[config.mk]
export PLATFORM = ihp-sg13g2
export DESIGN_NAME = traffic_phase_sched_flat
export DESIGN_NICKNAME = d
export VERILOG_FILES = /design/src/rtl/traffic_pkg.sv /design/src/rtl/traffic_phase_sched_if.sv /design/src/rtl/traffic_phase_sched_rr_pick.sv /design/src/rtl/traffic_phase_sched.sv /design/src/flat_wrapper.sv
export SDC_FILE = /design/constraint.sdc
export NUM_CORES = 1
export LEC_CHECK = 0
export CORE_MARGIN = 20
export CORE_UTILIZATION = 45
export DETAILED_ROUTE_END_ITERATION = 8
export DONT_BUFFER_PORTS = 1
export SLEW_MARGIN = 20
export SYNTH_ARGS = -nofsm -noshare
export SYNTH_HDL_FRONTEND = slang
export SYNTH_SLANG_ARGS = --single-unit
export TNS_END_PERCENT = 5
[constraint.sdc]
create_clock -name clk -period 3.1 [get_ports clk]
set_input_delay 0.155 -clock clk [delete_from_list [all_inputs] [get_ports clk]]
set_output_delay 0.155 -clock clk [all_outputs]
set_load 0.05 [all_outputs]
[src/rtl/traffic_pkg.sv]
// ----------------------------------------------------------------------------
// traffic_pkg
// Shared definitions for the traffic phase scheduler:
//   - phase_e      : the three lamp phases an intersection cycles through
//   - DEF_*        : default approach count and timing lengths, in ticks
//   - bitsFor      : width needed to hold the values 0 .. v-1 (at least 1 bit)
//   - maxOf3       : largest of three timing lengths, used to size the timer
// ----------------------------------------------------------------------------
package traffic_pkg;

    typedef enum logic [1:0] {
        ST_GREEN  = 2'd0,
        ST_YELLOW = 2'd1,
        ST_ALLRED = 2'd2
    } phase_e;

    localparam int DEF_N_APPR      = 4;
    localparam int DEF_T_MIN_GREEN = 8;
    localparam int DEF_T_MAX_GREEN = 15;
    localparam int DEF_T_YELLOW    = 3;
    localparam int DEF_T_ALLRED    = 1;

    function automatic int bitsFor(input int v);
        return (v > 1) ? $clog2(v) : 1;
    endfunction

    function automatic int maxOf3(input int a, input int b, input int c);
        int m;
        m = (a > b) ? a : b;
        return (m > c) ? m : c;
    endfunction

endpackage

[src/rtl/traffic_phase_sched_if.sv]
// ----------------------------------------------------------------------------
// traffic_phase_sched_if
// Bundles the scheduler's timebase, sensor and lamp signals.
//   tick        : timebase enable, timers only advance when high
//   req         : level vehicle-sensor request, one bit per approach
//   red/yellow/green : per-approach lamp drive, exactly one high per approach
//   active_idx  : approach that currently owns the intersection
//   phase_done  : one-cycle pulse on the first cycle of every new green
// Modports:
//   master : the environment (drives tick/req, observes lamps)
//   slave  : the scheduler itself
// ----------------------------------------------------------------------------
interface traffic_phase_sched_if
    import traffic_pkg::*;
#(
    parameter int N_APPR = DEF_N_APPR
);

    localparam int IDX_W = bitsFor(N_APPR);

    logic              tick;
    logic [N_APPR-1:0] req;
    logic [N_APPR-1:0] red;
    logic [N_APPR-1:0] yellow;
    logic [N_APPR-1:0] green;
    logic [IDX_W-1:0]  active_idx;
    logic              phase_done;

    modport master (
        output tick, req,
        input  red, yellow, green, active_idx, phase_done
    );

    modport slave (
        input  tick, req,
        output red, yellow, green, active_idx, phase_done
    );

endinterface

[src/rtl/traffic_phase_sched_rr_pick.sv]
// ----------------------------------------------------------------------------
// rr_pick
// Combinational round-robin selection of the next approach to get green.
//   pend_i       : latched requests per approach
//   active_idx_i : approach currently owning the intersection
//   valid_o      : a candidate exists
//   idx_o        : the candidate approach
// Scans from active_idx_i+1 upward with wrap-around; if nothing is pending,
// the main road (approach 0) is offered unless it already owns the junction.
// ----------------------------------------------------------------------------
module rr_pick
    import traffic_pkg::*;
#(
    parameter int N_APPR = DEF_N_APPR
) (
    input  logic [N_APPR-1:0]          pend_i,
    input  logic [bitsFor(N_APPR)-1:0] active_idx_i,
    output logic                       valid_o,
    output logic [bitsFor(N_APPR)-1:0] idx_o
);

    localparam int IDX_W = bitsFor(N_APPR);

    logic [IDX_W-1:0] j;

    // Walk the ring from the farthest offset back to the nearest one, so the
    // nearest pending approach after the current owner is the last to write
    // and therefore wins. The main road fallback only applies when nothing
    // is pending at all.
    always_comb begin
        valid_o = 1'b0;
        idx_o   = '0;
        j       = '0;
        for (int k = N_APPR; k >= 1; k--) begin
            j = IDX_W'((int'(active_idx_i) + k) % N_APPR);
            if (pend_i[j]) begin
                valid_o = 1'b1;
                idx_o   = j;
            end
        end
        if (!valid_o && (active_idx_i != '0)) begin
            valid_o = 1'b1;
            idx_o   = '0;
        end
    end

endmodule

[src/rtl/traffic_phase_sched.sv]
// ----------------------------------------------------------------------------
// traffic_phase_sched
// Round-robin traffic light phase scheduler for N_APPR approaches sharing an
// intersection. Approach 0 is the main road and rests green when nobody else
// is waiting. Each served approach passes through GREEN -> YELLOW -> ALLRED
// before the next owner gets green.
// Ports:
//   clk   : single clock, all state changes on its rising edge
//   reset : synchronous, active-high; returns to main-road green, drops
//           all latched requests
//   bus   : traffic_phase_sched_if.slave (tick, req, lamps, active_idx,
//           phase_done)
// ----------------------------------------------------------------------------
module traffic_phase_sched
    import traffic_pkg::*;
#(
    parameter int N_APPR      = DEF_N_APPR,
    parameter int T_MIN_GREEN = DEF_T_MIN_GREEN,
    parameter int T_MAX_GREEN = DEF_T_MAX_GREEN,
    parameter int T_YELLOW    = DEF_T_YELLOW,
    parameter int T_ALLRED    = DEF_T_ALLRED
) (
    input  logic                        clk,
    input  logic                        reset,
    traffic_phase_sched_if.slave        bus
);

    localparam int IDX_W   = bitsFor(N_APPR);
    // The timer must reach the last tick of whichever interval is longest;
    // with the default timings this is T_MAX_GREEN-1.
    localparam int CNT_TOP = maxOf3(T_MAX_GREEN, T_YELLOW, T_ALLRED);
    localparam int CNT_W   = bitsFor(CNT_TOP);

    localparam logic [CNT_W-1:0] CNT_SAT  = CNT_W'(CNT_TOP - 1);
    localparam logic [CNT_W-1:0] MIN_LAST = CNT_W'(T_MIN_GREEN - 1);
    localparam logic [CNT_W-1:0] MAX_LAST = CNT_W'(T_MAX_GREEN - 1);
    localparam logic [CNT_W-1:0] YEL_LAST = CNT_W'(T_YELLOW - 1);
    localparam logic [CNT_W-1:0] AR_LAST  = CNT_W'(T_ALLRED - 1);

    phase_e            state_q, state_d;
    logic [CNT_W-1:0]  cnt_q, cnt_d;
    logic [IDX_W-1:0]  activeIdx_q, activeIdx_d;
    logic [IDX_W-1:0]  nextIdx_q, nextIdx_d;
    logic [N_APPR-1:0] pend_q, pend_d;
    logic              phaseDone_q, phaseDone_d;

    logic              pickValid;
    logic [IDX_W-1:0]  pickIdx;
    logic [N_APPR-1:0] greenMask;
    logic [N_APPR-1:0] lampRed, lampYellow, lampGreen;

    rr_pick #(
        .N_APPR (N_APPR)
    ) u_pick (
        .pend_i       (pend_q),
        .active_idx_i (activeIdx_q),
        .valid_o      (pickValid),
        .idx_o        (pickIdx)
    );

    // The owner's own sensor is ignored while it is green; it only needs to
    // be remembered once its green has ended.
    assign greenMask = (state_q == ST_GREEN) ? (N_APPR'(1) << activeIdx_q) : '0;

    // State register: every piece of scheduler state moves together on the
    // clock edge; reset puts the main road back in green with a clean slate.
    always_ff @(posedge clk) begin
        if (reset) begin
            state_q     <= ST_GREEN;
            cnt_q       <= '0;
            activeIdx_q <= '0;
            nextIdx_q   <= '0;
            pend_q      <= '0;
            phaseDone_q <= 1'b0;
        end else begin
            state_q     <= state_d;
            cnt_q       <= cnt_d;
            activeIdx_q <= activeIdx_d;
            nextIdx_q   <= nextIdx_d;
            pend_q      <= pend_d;
            phaseDone_q <= phaseDone_d;
        end
    end

    // Next-state logic. Requests latch every cycle regardless of tick; the
    // timer and phase only move on tick cycles. Green ends once minimum green
    // has elapsed and someone else is waiting, but a still-present owner keeps
    // it up to the maximum green. The chosen successor is frozen in nextIdx
    // at the start of yellow so late requests cannot reorder the hand-over.
    always_comb begin
        state_d     = state_q;
        cnt_d       = cnt_q;
        activeIdx_d = activeIdx_q;
        nextIdx_d   = nextIdx_q;
        phaseDone_d = 1'b0;
        pend_d      = pend_q | (bus.req & ~greenMask);

        if (bus.tick) begin
            if (cnt_q != CNT_SAT) begin
                cnt_d = cnt_q + CNT_W'(1);
            end
            case (state_q)
                ST_GREEN: begin
                    if (pickValid && (cnt_q >= MIN_LAST) &&
                        (!bus.req[activeIdx_q] || (cnt_q >= MAX_LAST))) begin
                        state_d   = ST_YELLOW;
                        cnt_d     = '0;
                        nextIdx_d = pickIdx;
                    end
                end
                ST_YELLOW: begin
                    if (cnt_q == YEL_LAST) begin
                        state_d = ST_ALLRED;
                        cnt_d   = '0;
                    end
                end
                ST_ALLRED: begin
                    if (cnt_q == AR_LAST) begin
                        state_d             = ST_GREEN;
                        cnt_d               = '0;
                        activeIdx_d         = nextIdx_q;
                        phaseDone_d         = 1'b1;
                        pend_d[nextIdx_q]   = 1'b0;
                    end
                end
                default: begin
                    state_d = ST_GREEN;
                    cnt_d   = '0;
                end
            endcase
        end
    end

    // Lamp decode straight from registered phase and owner: everyone is red
    // except the owner during green or yellow.
    always_comb begin
        lampRed    = '1;
        lampYellow = '0;
        lampGreen  = '0;
        case (state_q)
            ST_GREEN: begin
                lampRed[activeIdx_q]   = 1'b0;
                lampGreen[activeIdx_q] = 1'b1;
            end
            ST_YELLOW: begin
                lampRed[activeIdx_q]    = 1'b0;
                lampYellow[activeIdx_q] = 1'b1;
            end
            default: begin
                lampRed = '1;
            end
        endcase
    end

    assign bus.red        = lampRed;
    assign bus.yellow     = lampYellow;
    assign bus.green      = lampGreen;
    assign bus.active_idx = activeIdx_q;
    assign bus.phase_done = phaseDone_q;

endmodule

[src/flat_wrapper.sv]
// flat-port wrapper written by rule: the top's interface ports become plain ports
module traffic_phase_sched_flat import traffic_pkg::*;
#(
    parameter int N_APPR      = DEF_N_APPR,
    parameter int T_MIN_GREEN = DEF_T_MIN_GREEN,
    parameter int T_MAX_GREEN = DEF_T_MAX_GREEN,
    parameter int T_YELLOW    = DEF_T_YELLOW,
    parameter int T_ALLRED    = DEF_T_ALLRED
)
  (clk, reset, bus_tick, bus_req, bus_red, bus_yellow, bus_green, bus_active_idx, bus_phase_done);
  traffic_phase_sched_if #(.N_APPR(N_APPR)) bus_i ();
  input  logic clk;
  input  logic reset;
  input wire logic [$bits(bus_i.tick)-1:0] bus_tick;
  input wire logic [$bits(bus_i.req)-1:0] bus_req;
  output wire logic [$bits(bus_i.red)-1:0] bus_red;
  output wire logic [$bits(bus_i.yellow)-1:0] bus_yellow;
  output wire logic [$bits(bus_i.green)-1:0] bus_green;
  output wire logic [$bits(bus_i.active_idx)-1:0] bus_active_idx;
  output wire logic [$bits(bus_i.phase_done)-1:0] bus_phase_done;
  assign bus_i.tick = bus_tick;
  assign bus_i.req = bus_req;
  assign bus_red = bus_i.red;
  assign bus_yellow = bus_i.yellow;
  assign bus_green = bus_i.green;
  assign bus_active_idx = bus_i.active_idx;
  assign bus_phase_done = bus_i.phase_done;
  traffic_phase_sched #(.N_APPR(N_APPR), .T_MIN_GREEN(T_MIN_GREEN), .T_MAX_GREEN(T_MAX_GREEN), .T_YELLOW(T_YELLOW), .T_ALLRED(T_ALLRED)) u_core (.clk(clk), .reset(reset), .bus(bus_i));
endmodule
After elaboration in Yosys (flattened, before gate mapping)
Cells that the tools add are included.
- register bits after elaboration: 15
- latch bits: 0
- RAM bits: 0
- memory bits (read-only): 0
- input port bits: 7
- output and inout bits: 15
- logic and storage cells: 94
- memories: 0
- add/subtract/negate cells: 5
- multipliers: 0
- div/mod/pow operators: 0
- $lt $le $gt $ge: 10
- equality and inequality tests: 7
- shift operators: 1
- mux-type cells: 41
- bitwise operators: 8
- reduce and logical (&&, ||, !) cells: 16
- operators by type and width (cell ; count):
    4-bit two-way mux ; 11
    2-bit by 3-bit < comparator with 1-bit output, second input constant ; 6
    2-bit two-way mux ; 8
    1-bit two-way mux ; 13
    4-bit inverter ; 3
    4-bit case mux with 3 select lines ; 1
    1-bit binary-select mux with 2-bit select ; 5
    4-bit bitwise AND ; 2
    2-bit case mux with 3 select lines ; 1
    3-bit AND reduction ; 2
    1-bit logical AND ; 5
    2-bit by 1-bit adder with 2-bit output, second input constant ; 2
    2-bit adder, second input constant ; 2
    4-bit by 1-bit adder with 4-bit output, second input constant ; 1
    1-bit demux with 2-bit select ; 2
    4-bit by 2-bit equality test with 1-bit output, second input constant ; 1
    2-bit by 1-bit greater-or-equal comparator with 1-bit output, second input constant ; 2
    4-bit by 3-bit greater-or-equal comparator with 1-bit output, second input constant ; 1
    4-bit greater-or-equal comparator, second input constant ; 1
    4-bit zero test ; 1
    2-bit by 1-bit != test with 1-bit output, second input constant ; 2
    4-bit != test, second input constant ; 1
    4-bit bitwise OR ; 1
    4-bit AND reduction ; 1
    other kinds (11) ; 13

Depth between registers and ports, before layout
Gate-level depths: netlist of the first run.
- word-level depth: 14
- gate-level depth with buffers: 7

Modules after synthesis
Synthesis of the first run repeated with hierarchy kept, for this count alone.
- cells, all modules: 132
- area total of the unflattened synthesis: 1861.4 µm²
- by module, submodules not included (module ; instances ; cells an instance ; area each (µm²) ; seq. area each (µm²)):
    traffic_phase_sched ; 1 ; 116 ; 1714.5 ; 734.8
    rr_pick ; 1 ; 16 ; 146.9 ; 0.0

Worst setup path after synthesis of the first run
Ideal clock, no wire load.
- path kind: reg-to-output
- start: reg u_core.activeIdx_q[1] (netlist: u_core.bus.active_idx[1])
- end: out bus_green[2]
- data arrival time: 1.513 ns
- required time: 2.945 ns
- setup slack: 1.432 ns
- cell stages (with the launch flop): 5
- path buffers: 2
- cell sequence: dfrbpq_1 buf_8 buf_2 nand3_1 nor2_1
- cells in the longest elaborated chain, start to end: 5
- elaborated cells on any way between the ends: 6
- RTL lines (item ; RTL line ; RTL):
    start: declaration ; traffic_phase_sched.sv:42 ; logic [IDX_W-1:0] activeIdx_q, activeIdx_d;
    start signal: assignment ; traffic_phase_sched.sv:78 ; activeIdx_q <= activeIdx_d;
    2-bit by 3-bit < comparator with 1-bit output (not written as such) / 2-bit by 1-bit greater-or-equal comparator with 1-bit output (equally long branches) ; traffic_phase_sched.sv:143 ; lampGreen[activeIdx_q] = 1'b1;
    1-bit logical AND (not written as such) ; traffic_phase_sched.sv:143 ;
    1-bit two-way mux (not written as such) ; traffic_phase_sched.sv:143 ;
    1-bit demux with 2-bit select * ; traffic_phase_sched.sv:143 ;
    4-bit two-way mux * ; traffic_phase_sched.sv:140 ; case (state_q)
    end: declaration ; flat_wrapper.sv:18 ; output wire logic [$bits(bus_i.green)-1:0] bus_green;
Mark *: on every way between the ends. The rest lies on a longest branch, timed or not.

Final worst setup path of the first run
- start: reg u_core.activeIdx_q[0] (netlist: u_core.bus.active_idx[0])
- end: out bus_yellow[2]
- cells in the longest elaborated chain, start to end: 5
- elaborated cells on any way between the ends: 6
- RTL lines (item ; RTL line ; RTL):
    2-bit by 3-bit < comparator with 1-bit output (not written as such) / 2-bit by 1-bit greater-or-equal comparator with 1-bit output (equally long branches) ; traffic_phase_sched.sv:147 ; lampYellow[activeIdx_q] = 1'b1;
    1-bit logical AND (not written as such) ; traffic_phase_sched.sv:147 ;
    1-bit two-way mux (not written as such) ; traffic_phase_sched.sv:147 ;
    1-bit demux with 2-bit select * ; traffic_phase_sched.sv:147 ;
    4-bit two-way mux * ; traffic_phase_sched.sv:140 ;
    end: declaration ; flat_wrapper.sv:17 ; output wire logic [$bits(bus_i.yellow)-1:0] bus_yellow;
Marked as above.

==> results of run 1 <==
-- power by group --
part | total [mW] | switching, mW | internal, mW
combinational | 0.0232 | 0.0138 | 0.00944
sequential | 0.269 | 0.00327 | 0.266
clock | 0.0794 | 0.0464 | 0.0329
total | 0.371 | 0.0634 | 0.308
-- registers in the layout, indices dropped and copies added, names as in the netlist --
| signal | cells |
|---|---|
| u_core.bus.active_idx | 2 |
| u_core.nextIdx_q | 2 |
| u_core.pend_q | 4 |
| u_core.cnt_q | 4 |
| u_core.state_q | 2 |
| u_core.bus.phase_done | 1 |
-- routing by layer --
metal | wire (um) | vias to the layer above | part of all wire
Metal1 | - | 511 | -
Metal2 | 1674 | 425 | 0.44
Metal3 | 1962 | 30 | 0.52
Metal4 | 135 | 0 | 0.036
Metal5 | 0 | - | 0
-- cells in the mapped netlist --
master and instances:
a21oi_1 10, a21oi_2 1, nand4_1 1, a22oi_1 3
nor2b_1 2, or4_1 1, nor4_2 1, inv_1 14
buf_4 2, nor2_1 19, a221oi_1 5, nand2_1 8
nand2b_1 1, or2_1 2, dfrbpq_1 15, mux4_1 1
mux2_1 7, tiehi 1, and2_1 2, nor2_2 1
and3_1 1, buf_8 1, buf_1 5, a21o_1 1
nor4_1 3, buf_2 2, nand3_1 8, nor3_1 11
o21ai_1 9
-- metrics by stage --
stage | power [mW] | util
after floorplan | 0.2921 | -
after global placement | 0.2935 | 0.5005
after detailed placement | 0.2938 | 0.5005
after CTS | 0.3735 | 0.5133
after global routing | 0.3882 | 0.5175
final | 0.3714 | 0.5175
-- worst max path at each step --
stage | startpoint | endpoint | slack (ns) | depth (start not counted)
finish | u_core.bus.active_idx[0] | bus_yellow[2] | 1.13 | 3
global route | u_core.bus.active_idx[0] | bus_yellow[2] | 1.02 | 3
CTS | u_core.bus.active_idx[0] | bus_green[2] | 1.11 | 3
detailed placement | u_core.bus.active_idx[0] | bus_green[2] | 1.34 | 3
global placement | u_core.bus.active_idx[0] | bus_green[2] | 1.38 | 3
floorplan | u_core.bus.active_idx[1] | bus_green[2] | 1.43 | 4
-- cell usage in the layout, fill, tap and decap left out, drive strengths merged, types with 5 or more instances in the layout --
| cell | synthesis | routed |
|---|---|---|
| buf | 10 | 12 |
| nor3 | 11 | 11 |
| nand2 | 8 | 8 |
| a21oi | 11 | 11 |
| mux2 | 7 | 7 |
| nand3 | 8 | 8 |
| o21ai | 9 | 9 |
| inv | 14 | 15 |
| tiehi | 1 | 15 |
| nor2 | 20 | 20 |
| a221oi | 5 | 5 |
| dfrbpq | 15 | 15 |
-- layout make-up --
class                      count  area, um^2
fill                         237        1905
multi-input combinational     98        1005
sequential                    15       734.8
tie                           15       108.9
inverter                      14       76.20
timing repair buffer           8       67.13
clock buffer                   5       45.36
clock inverter                 1       5.443
-- timing repair --
action,in CTS,in global routing
hold buffers,0,1
resized for setup,0,0
setup buffers,0,0
endpoints found under the hold margin,0,6
-- kinds of logic after synthesis --
group | count (synthesis) | synth area share
buf+inv | 24 | 0.09493
flops | 15 | 0.3807
simple gates | 61 | 0.2773
compound gates | 29 | 0.1578
other cells | 1 | 0.003760
mux | 8 | 0.08553
==> impl_metrics.py, run 1 <==
metrics = {
    "pwr": {
        "leakagePower_nw": 125.0,
        "ir_drop_mv": 0.6140,
        "power_density_nw_per_um2": 181.8,
    },
    "sta": {
        "timing.hold.ws_ns": 0.02321,
        "maxSlewViolCount": 0,
        "relSlewSlack": 0.7707,
        "rsz0062_at_grt": "no",
        "setup_tns_ns": 0,
        "hold_viol": 0,
        "fin_crit_ns": 1.967,
        "setup-violations-final": 0,
        "worst_slew_pin_slew_ns": 0.5750,
        "drv_fanout": 0,
        "fmax_mhz": 508.4,
        "fin_crit_sh": 0.6345,
        "fin_skew_ns": 0.009927,
        "fin_ws_ns": 1.133,
    },
    "place": {
        "gp_congestion": 0.6787,
        "dp_slack_ns": 1.336,
        "dp_cells": 149,
        "placed_cell_area_um2": 1976,
        "numPortBuffers": 0,
        "dp_hpwl_um": 2937,
    },
    "drt": {
        "wirelength_um": 3771,
        "drc_errors": 0,
        "dr_total_vias": 966,
        "detail_route.iter0.violations": 88,
        "routed_via_density": 6.192,
        "first_pass_iters": 4,
        "drtAntennaViolNets": 0,
        "wl_per_cell_um": 24.17,
    },
    "layout": {
        "syn_to_final_growth_pct": 5.827,
        "nets": 164,
        "antennaDiodeCount": 0,
        "fin_cells": 156,
        "fin_area_um2": 2043,
        "drive_gt1_frac": 0.05128,
    },
    "floorplan": {
        "ios": 22,
        "chipHeight_um": 105.5,
        "initial_utilization": 0.4890,
        "rows": 16,
        "tap_cells": 0,
        "core_um2": 3948,
        "die_area_um2": 11130,
        "die_x_um": 105.5,
    },
    "synthesis": {
        "netlist_area_um2": 1931,
        "synth_top_area_share": 0.3807,
        "synth.avg_cell_area_um2": 13.99,
        "ys_types": 29,
        "yosysWarnings": 1,
        "ys_top_cells_by_area": "dfrbpq_1 (38%), nor2_1 (7.1%), mux2_1 (6.6%)",
        "yosys.area.top_type": "dfrbpq_1",
        "synthCells": 138,
        "ys_seq_area_frac": 0.3807,
        "synth-seq-cells": 15,
    },
    "setup_path": {
        "setup.worst_path.start_class": "register",
        "path_cells": "inv_1 -> nand3_1 -> nor2_1",
        "timing.rr.start": "u_core.bus.active_idx[1]",
        "crit_path_end_kind": "output port",
        "cp_slowest_cell": "nor2_1",
        "critical_path_buf_inv_count": 1,
        "reg2reg_depth": 6,
        "reg2reg_slack_ns": 1.52,
        "r2r-end": "u_core.nextIdx_q[1]",
        "slowest_delay_ns": 0.59,
        "cp.arrival_ns": 1.81,
        "crit_family": "simple AND/OR/NAND/NOR gates",
        "critPathMaxFanout": 8,
        "critPathKind": "register to output port",
        "cp.required_ns": 2.94,
    },
    "grt": {
        "grt_pass1_wl_um": 5961,
        "metal3_usage": 0.08898,
        "busiest_layer": "Metal2",
        "grt_start_max_net_pins": 18,
        "grt_util_metal4": 0,
        "grtUsageTotal": 0.05123,
        "groute.layer.metal2.usage": 0.1195,
        "overflow": 0,
        "grt_pass1_vias": 989,
        "antenna_found_initial": 0,
    },
    "clock_network": {
        "cts_tree": "done",
        "numCtsBuffers": 5,
        "path_clk_slew_ns": 0.05,
        "clockBufferDepth": 2,
        "cts_max_level": 2,
        "clock_sinks": 15,
        "clk_latency_ns": 0.19,
        "clockRootBuffer": "buf_2",
    },
    "run": {
        "max-cap-violations": 0,
    },
    "min_path": {
        "min_path_type": "primary input to register",
        "hp-start": "reset",
        "holdPathStages": 1,
        "holdPathEnd": "u_core.cnt_q[2]",
    },
    "status": {
        "status": "complete, no violations",
    },
}
Note: power is estimated with default switching activity, not from simulation.
==> inputs of run 2 (changes only) <==
clock period = 2 ns   (was 3.1 ns; I/O delays follow)
==> impl_metrics.py, run 2 (synthesis gave the netlist of run 1 again) <==
metrics = {
    "setup_path": {
        "cp_slowest_cell": "nand2b_1",
        "path_cells": "inv_1 -> nor2_1 -> nand2b_1 -> nor2_1 -> buf_1",
        "cpMostUsedCell": "nor2_1",
        "crit_path_end_kind": "output port",
        "r2r-end": "u_core.nextIdx_q[0]",
        "cp-endpoint": "bus_green[1]",
        "cp.required_ns": 1.90,
        "cp.arrival_ns": 1.40,
        "timing.rr.start": "u_core.bus.active_idx[1]",
        "slowest_delay_ns": 0.34,
        "critPathKind": "register to output port",
        "setup.worst_path.start_class": "register",
        "reg2reg_slack_ns": 0.63,
        "critPathMaxFanout": 8,
        "critPathLaunch": "u_core.bus.active_idx[0]",
        "reg2reg_depth": 4,
    },
    "layout": {
        "final_cell_mix": "nor2_1 (19), buf_1 (17), inv_1 (15), dfrbpq_1 (15), tiehi (15)",
        "fin_area_um2": 2116,
        "drive_gt1_frac": 0.04819,
        "reg_top3": "u_core.cnt_q x4, u_core.pend_q x4",
        "syn_to_final_growth_pct": 9.586,
        "final_common_cell": "nor2_1",
        "n_fill_cell": 235,
        "antennaDiodeCount": 0,
        "nets": 174,
    },
    "drt": {
        "wl_per_cell_um": 23.04,
        "dr_wl_metal4_um": 112,
        "routed_via_density": 5.946,
        "drtAntennaViolNets": 0,
        "first_pass_iters": 4,
        "drc_errors": 0,
        "dr_total_vias": 987,
        "routed-wl-metal3_um": 2014,
        "detail_route.iter0.violations": 91,
        "routed.top_layer": "Metal4",
        "wirelength_um": 3825,
        "wirelength_metal2_um": 1698,
    },
    "floorplan": {
        "die_area_um2": 11130,
        "initial_utilization": 0.4890,
        "core_um2": 3948,
        "tap_cells": 0,
        "die_x_um": 105.5,
        "ios": 22,
        "rows": 16,
        "chipHeight_um": 105.5,
    },
    "sta": {
        "fin_ws_ns": 0.4971,
        "fin_skew_ns": 0.01001,
        "hold_viol": 0,
        "fin_crit_sh": 0.7514,
        "timing.hold.ws_ns": 0.04031,
        "fin_crit_ns": 1.503,
        "fmax_mhz": 665.4,
        "maxSlewViolCount": 0,
        "rsz0062_at_grt": "no",
        "relSlewSlack": 0.8150,
        "setup-violations-final": 0,
        "setup_tns_ns": 0,
        "drv_fanout": 0,
        "worst_slew_pin_slew_ns": 0.4639,
    },
    "grt": {
        "grtUsageTotal": 0.05381,
        "antenna_found_initial": 0,
        "grt_pass1_vias": 1015,
        "grt_pass1_wl_um": 6292,
        "overflow": 0,
        "grt_start_max_net_pins": 11,
    },
    "place": {
        "placed_cell_area_um2": 2041,
        "dp_slack_ns": 0.6603,
        "dp_hpwl_um": 2920,
        "numPortBuffers": 0,
        "gp_congestion": 0.6157,
    },
    "min_path": {
        "min_path_type": "primary input to register",
    },
    "pwr": {
        "ir_drop_mv": 3.337,
        "power_density_nw_per_um2": 274.1,
        "power_uw": 579.9,
        "leakagePower_nw": 119.3,
    },
    "clock_network": {
        "cts_max_level": 2,
        "numCtsBuffers": 5,
        "clockBufferDepth": 2,
        "cts_tree": "done",
        "path_clk_slew_ns": 0.06,
        "ctsResizeCount": 0,
        "clock_sinks": 15,
        "clk_latency_ns": 0.20,
        "clockRootBuffer": "buf_2",
    },
    "status": {
        "status": "complete, no violations",
    },
    "run": {
        "max-cap-violations": 0,
    },
}
==> run 2: cell count changes in the layout (fill, tap and decap cells not counted), sizes merged <==
cell  before  now
buf       12   22
==> run 2: routing by layer <==
metal   vias to the layer above  track usage
Metal3                       29      0.09429
Metal2                      425       0.1244
Metal4                        0            0
Metal1                      533            -
Metal5                        -            0
==> run 2: worst min path at each step <==
stage                    start           endpoint  slack (ns)  cells after the start
floorplan           bus_req[2]   u_core.pend_q[2]        0.22                      2
global placement         reset  u_core.state_q[0]        0.17                      1
detailed placement       reset  u_core.state_q[0]        0.16                      1
CTS                   bus_tick    u_core.cnt_q[1]        0.04                      2
global route          bus_tick    u_core.cnt_q[2]        0.03                      2
finish              bus_req[1]   u_core.pend_q[1]        0.04                      2
==> run 2: what timing repair did <==
action                     4_1_cts  5_1_grt
hold endpoints to repair        10        0
hold buffers                     1        0
setup buffers                    0        0
setup endpoints to repair        0        0
==> run 2: through the flow <==
step,utilization,cells
floorplan,-,152
global placement,0.5170,158
detailed placement,0.5170,158
CTS,0.5340,165
global route,0.5358,166
finish,0.5358,166
==> run 2: layout make-up <==
cell class / count / area, um^2 / share of cell area
tie: 15 / 108.9 / 0.05146
sequential: 15 / 734.8 / 0.3473
clock buffer: 5 / 45.36 / 0.02144
timing repair buffer: 18 / 139.7 / 0.06604
multi-input combinational: 98 / 1005 / 0.4751
clock inverter: 1 / 5.443 / 0.002573
inverter: 14 / 76.20 / 0.03602
==> run 2: power by group <==
group,total [mW],switching (mW),internal [mW]
sequential,0.417,0.00548,0.411
combinational,0.0369,0.0220,0.0149
clock,0.126,0.0750,0.0510
==> run 2: critical path, delay by kind of cell, from the launching register on <==
| kind | cells | cell delay [ns] |
|---|---|---|
| buf+inv | 2 | 0.36 |
| flops | 1 | 0.28 |
| simple gates | 3 | 0.57 |
==> inputs of run 3 (changes only) <==
clock period = 1.5 ns   (was 2 ns; I/O delays follow)
==> impl_metrics.py, run 3 (synthesis gave the netlist of run 1 again) <==
metrics = {
    "status": {
        "status": "complete, no violations",
    },
    "floorplan": {
        "tap_cells": 0,
        "rows": 16,
        "chipHeight_um": 105.5,
        "die_x_um": 105.5,
        "initial_utilization": 0.4890,
        "die_area_um2": 11130,
        "ios": 22,
        "core_um2": 3948,
    },
    "setup_path": {
        "critPathMaxFanout": 8,
        "cp.required_ns": 1.57,
        "setup.worst_path.start_class": "register",
        "reg2reg_slack_ns": 0.32,
        "crit_path_end_kind": "register",
        "critPathKind": "register to register",
        "cp.arrival_ns": 1.25,
    },
    "layout": {
        "final_cell_mix": "nor2_1 (19), inv_1 (15), dfrbpq_1 (15), tiehi (15), buf_1 (14)",
        "syn_to_final_growth_pct": 14.00,
        "reg_top3": "u_core.cnt_q x4, u_core.pend_q x4",
        "nets": 180,
        "utilization": 0.5574,
        "antennaDiodeCount": 0,
        "final_common_cell": "nor2_1",
        "n_fill_cell": 231,
        "drive_gt1_frac": 0.08721,
    },
    "clock_network": {
        "clockRootBuffer": "buf_2",
        "ctsResizeCount": 0,
        "cts_max_level": 2,
        "path_clk_slew_ns": 0.05,
        "numCtsBuffers": 5,
        "clk_latency_ns": 0.20,
        "clockBufferDepth": 2,
        "cts_tree": "done",
        "clock_sinks": 15,
    },
    "sta": {
        "rsz0062_at_grt": "no",
        "hold_viol": 0,
        "drv_fanout": 0,
        "timing.hold.ws_ns": 0.02515,
        "fin_crit_ns": 1.180,
        "fin_crit_sh": 0.7867,
        "fin_ws_ns": 0.3200,
        "fin_skew_ns": 0.01567,
        "relSlewSlack": 0.8899,
        "fmax_mhz": 847.4,
        "setup-violations-final": 0,
        "maxSlewViolCount": 0,
        "worst_slew_pin_slew_ns": 0.2762,
    },
    "min_path": {
        "min_path_type": "primary input to register",
    },
    "pwr": {
        "power_density_nw_per_um2": 351.2,
        "ir_drop_mv": 1.895,
        "leakagePower_nw": 116.0,
        "power_uw": 773.0,
    },
    "run": {
        "max-cap-violations": 0,
    },
    "grt": {
        "grt_pass1_vias": 1034,
        "overflow": 0,
        "antenna_found_initial": 0,
        "grt_start_max_net_pins": 11,
        "grtUsageTotal": 0.05343,
        "grt_pass1_wl_um": 6220,
    },
    "place": {
        "dp_hpwl_um": 3054,
        "gp_congestion": 0.6004,
        "dp_slack_ns": 0.3331,
        "numPortBuffers": 0,
    },
    "drt": {
        "wirelength_um": 3906,
        "routed_via_density": 5.971,
        "drtAntennaViolNets": 0,
        "drc_errors": 0,
        "dr_total_vias": 1027,
        "detail_route.iter0.violations": 54,
        "first_pass_iters": 4,
        "wl_per_cell_um": 22.71,
    },
}
-- run 3: changes by cell type in the layout (fill, tap and decap cells not counted), sizes merged --
cell,before,now
buf,22,26
dlygate4sd3,1,3
-- run 3: stage by stage --
stage	setup TNS [ns]	instances	cell area, um^2
2_1_floorplan	-0.1752	152	2032
3_3_place_gp	0	162	2094
3_5_place_dp	0	162	2094
4_1_cts	0	169	2161
5_1_grt	0	172	2201
6_report	0	172	2201
-- run 3: metal layers --
| metal | GRT usage | routed length (um) | up-vias | share of wire |
|---|---|---|---|---|
| Metal2 | 0.1164 | 1771 | 463 | 0.45 |
| Metal5 | 0 | 0 | - | 0 |
| Metal3 | 0.09894 | 2050 | 19 | 0.52 |
| Metal4 | 0 | 84 | 0 | 0.022 |
| Metal1 | - | - | 545 | - |
-- run 3: final timing paths --
check | cells past startpoint | end | from
max | 6 | u_core.nextIdx_q[0] | u_core.bus.active_idx[1]
min | 2 | u_core.pend_q[3] | bus_req[3]
max reg2reg | 6 | u_core.nextIdx_q[0] | u_core.bus.active_idx[1]
min reg2reg | 2 | u_core.state_q[0] | u_core.state_q[0]
-- run 3: area by class of cell --
type                            count  area, um^2  area share
Tie cell                           15       108.9     0.04946
Multi-Input combinational cell     98        1005      0.4567
Inverter                           14       76.20     0.03462
Timing Repair Buffer               24       225.0      0.1022
Clock buffer                        5       45.36     0.02061
Clock inverter                      1       5.443    0.002473
Sequential cell                    15       734.8      0.3339
-- run 3: repair_timing --
item | in CTS | in global routing
setup endpoints to repair | 0 | 0
hold endpoints to repair | 10 | 2
hold buffers | 1 | 2
setup buffers | 0 | 0
-- run 3: worst max-delay path, stage by stage (launching register included) --
cell,delay [ns]
dfrbpq_1,0.28
buf_2,0.24
mux2_1,0.21
a22oi_1,0.09
o21ai_1,0.06
and2_1,0.08
mux2_1,0.10
-- run 3: where the power goes --
part	switching [mW]	internal (mW)
Combinational	0.0307	0.0227
Sequential	0.00713	0.549
Clock	0.0957	0.0679
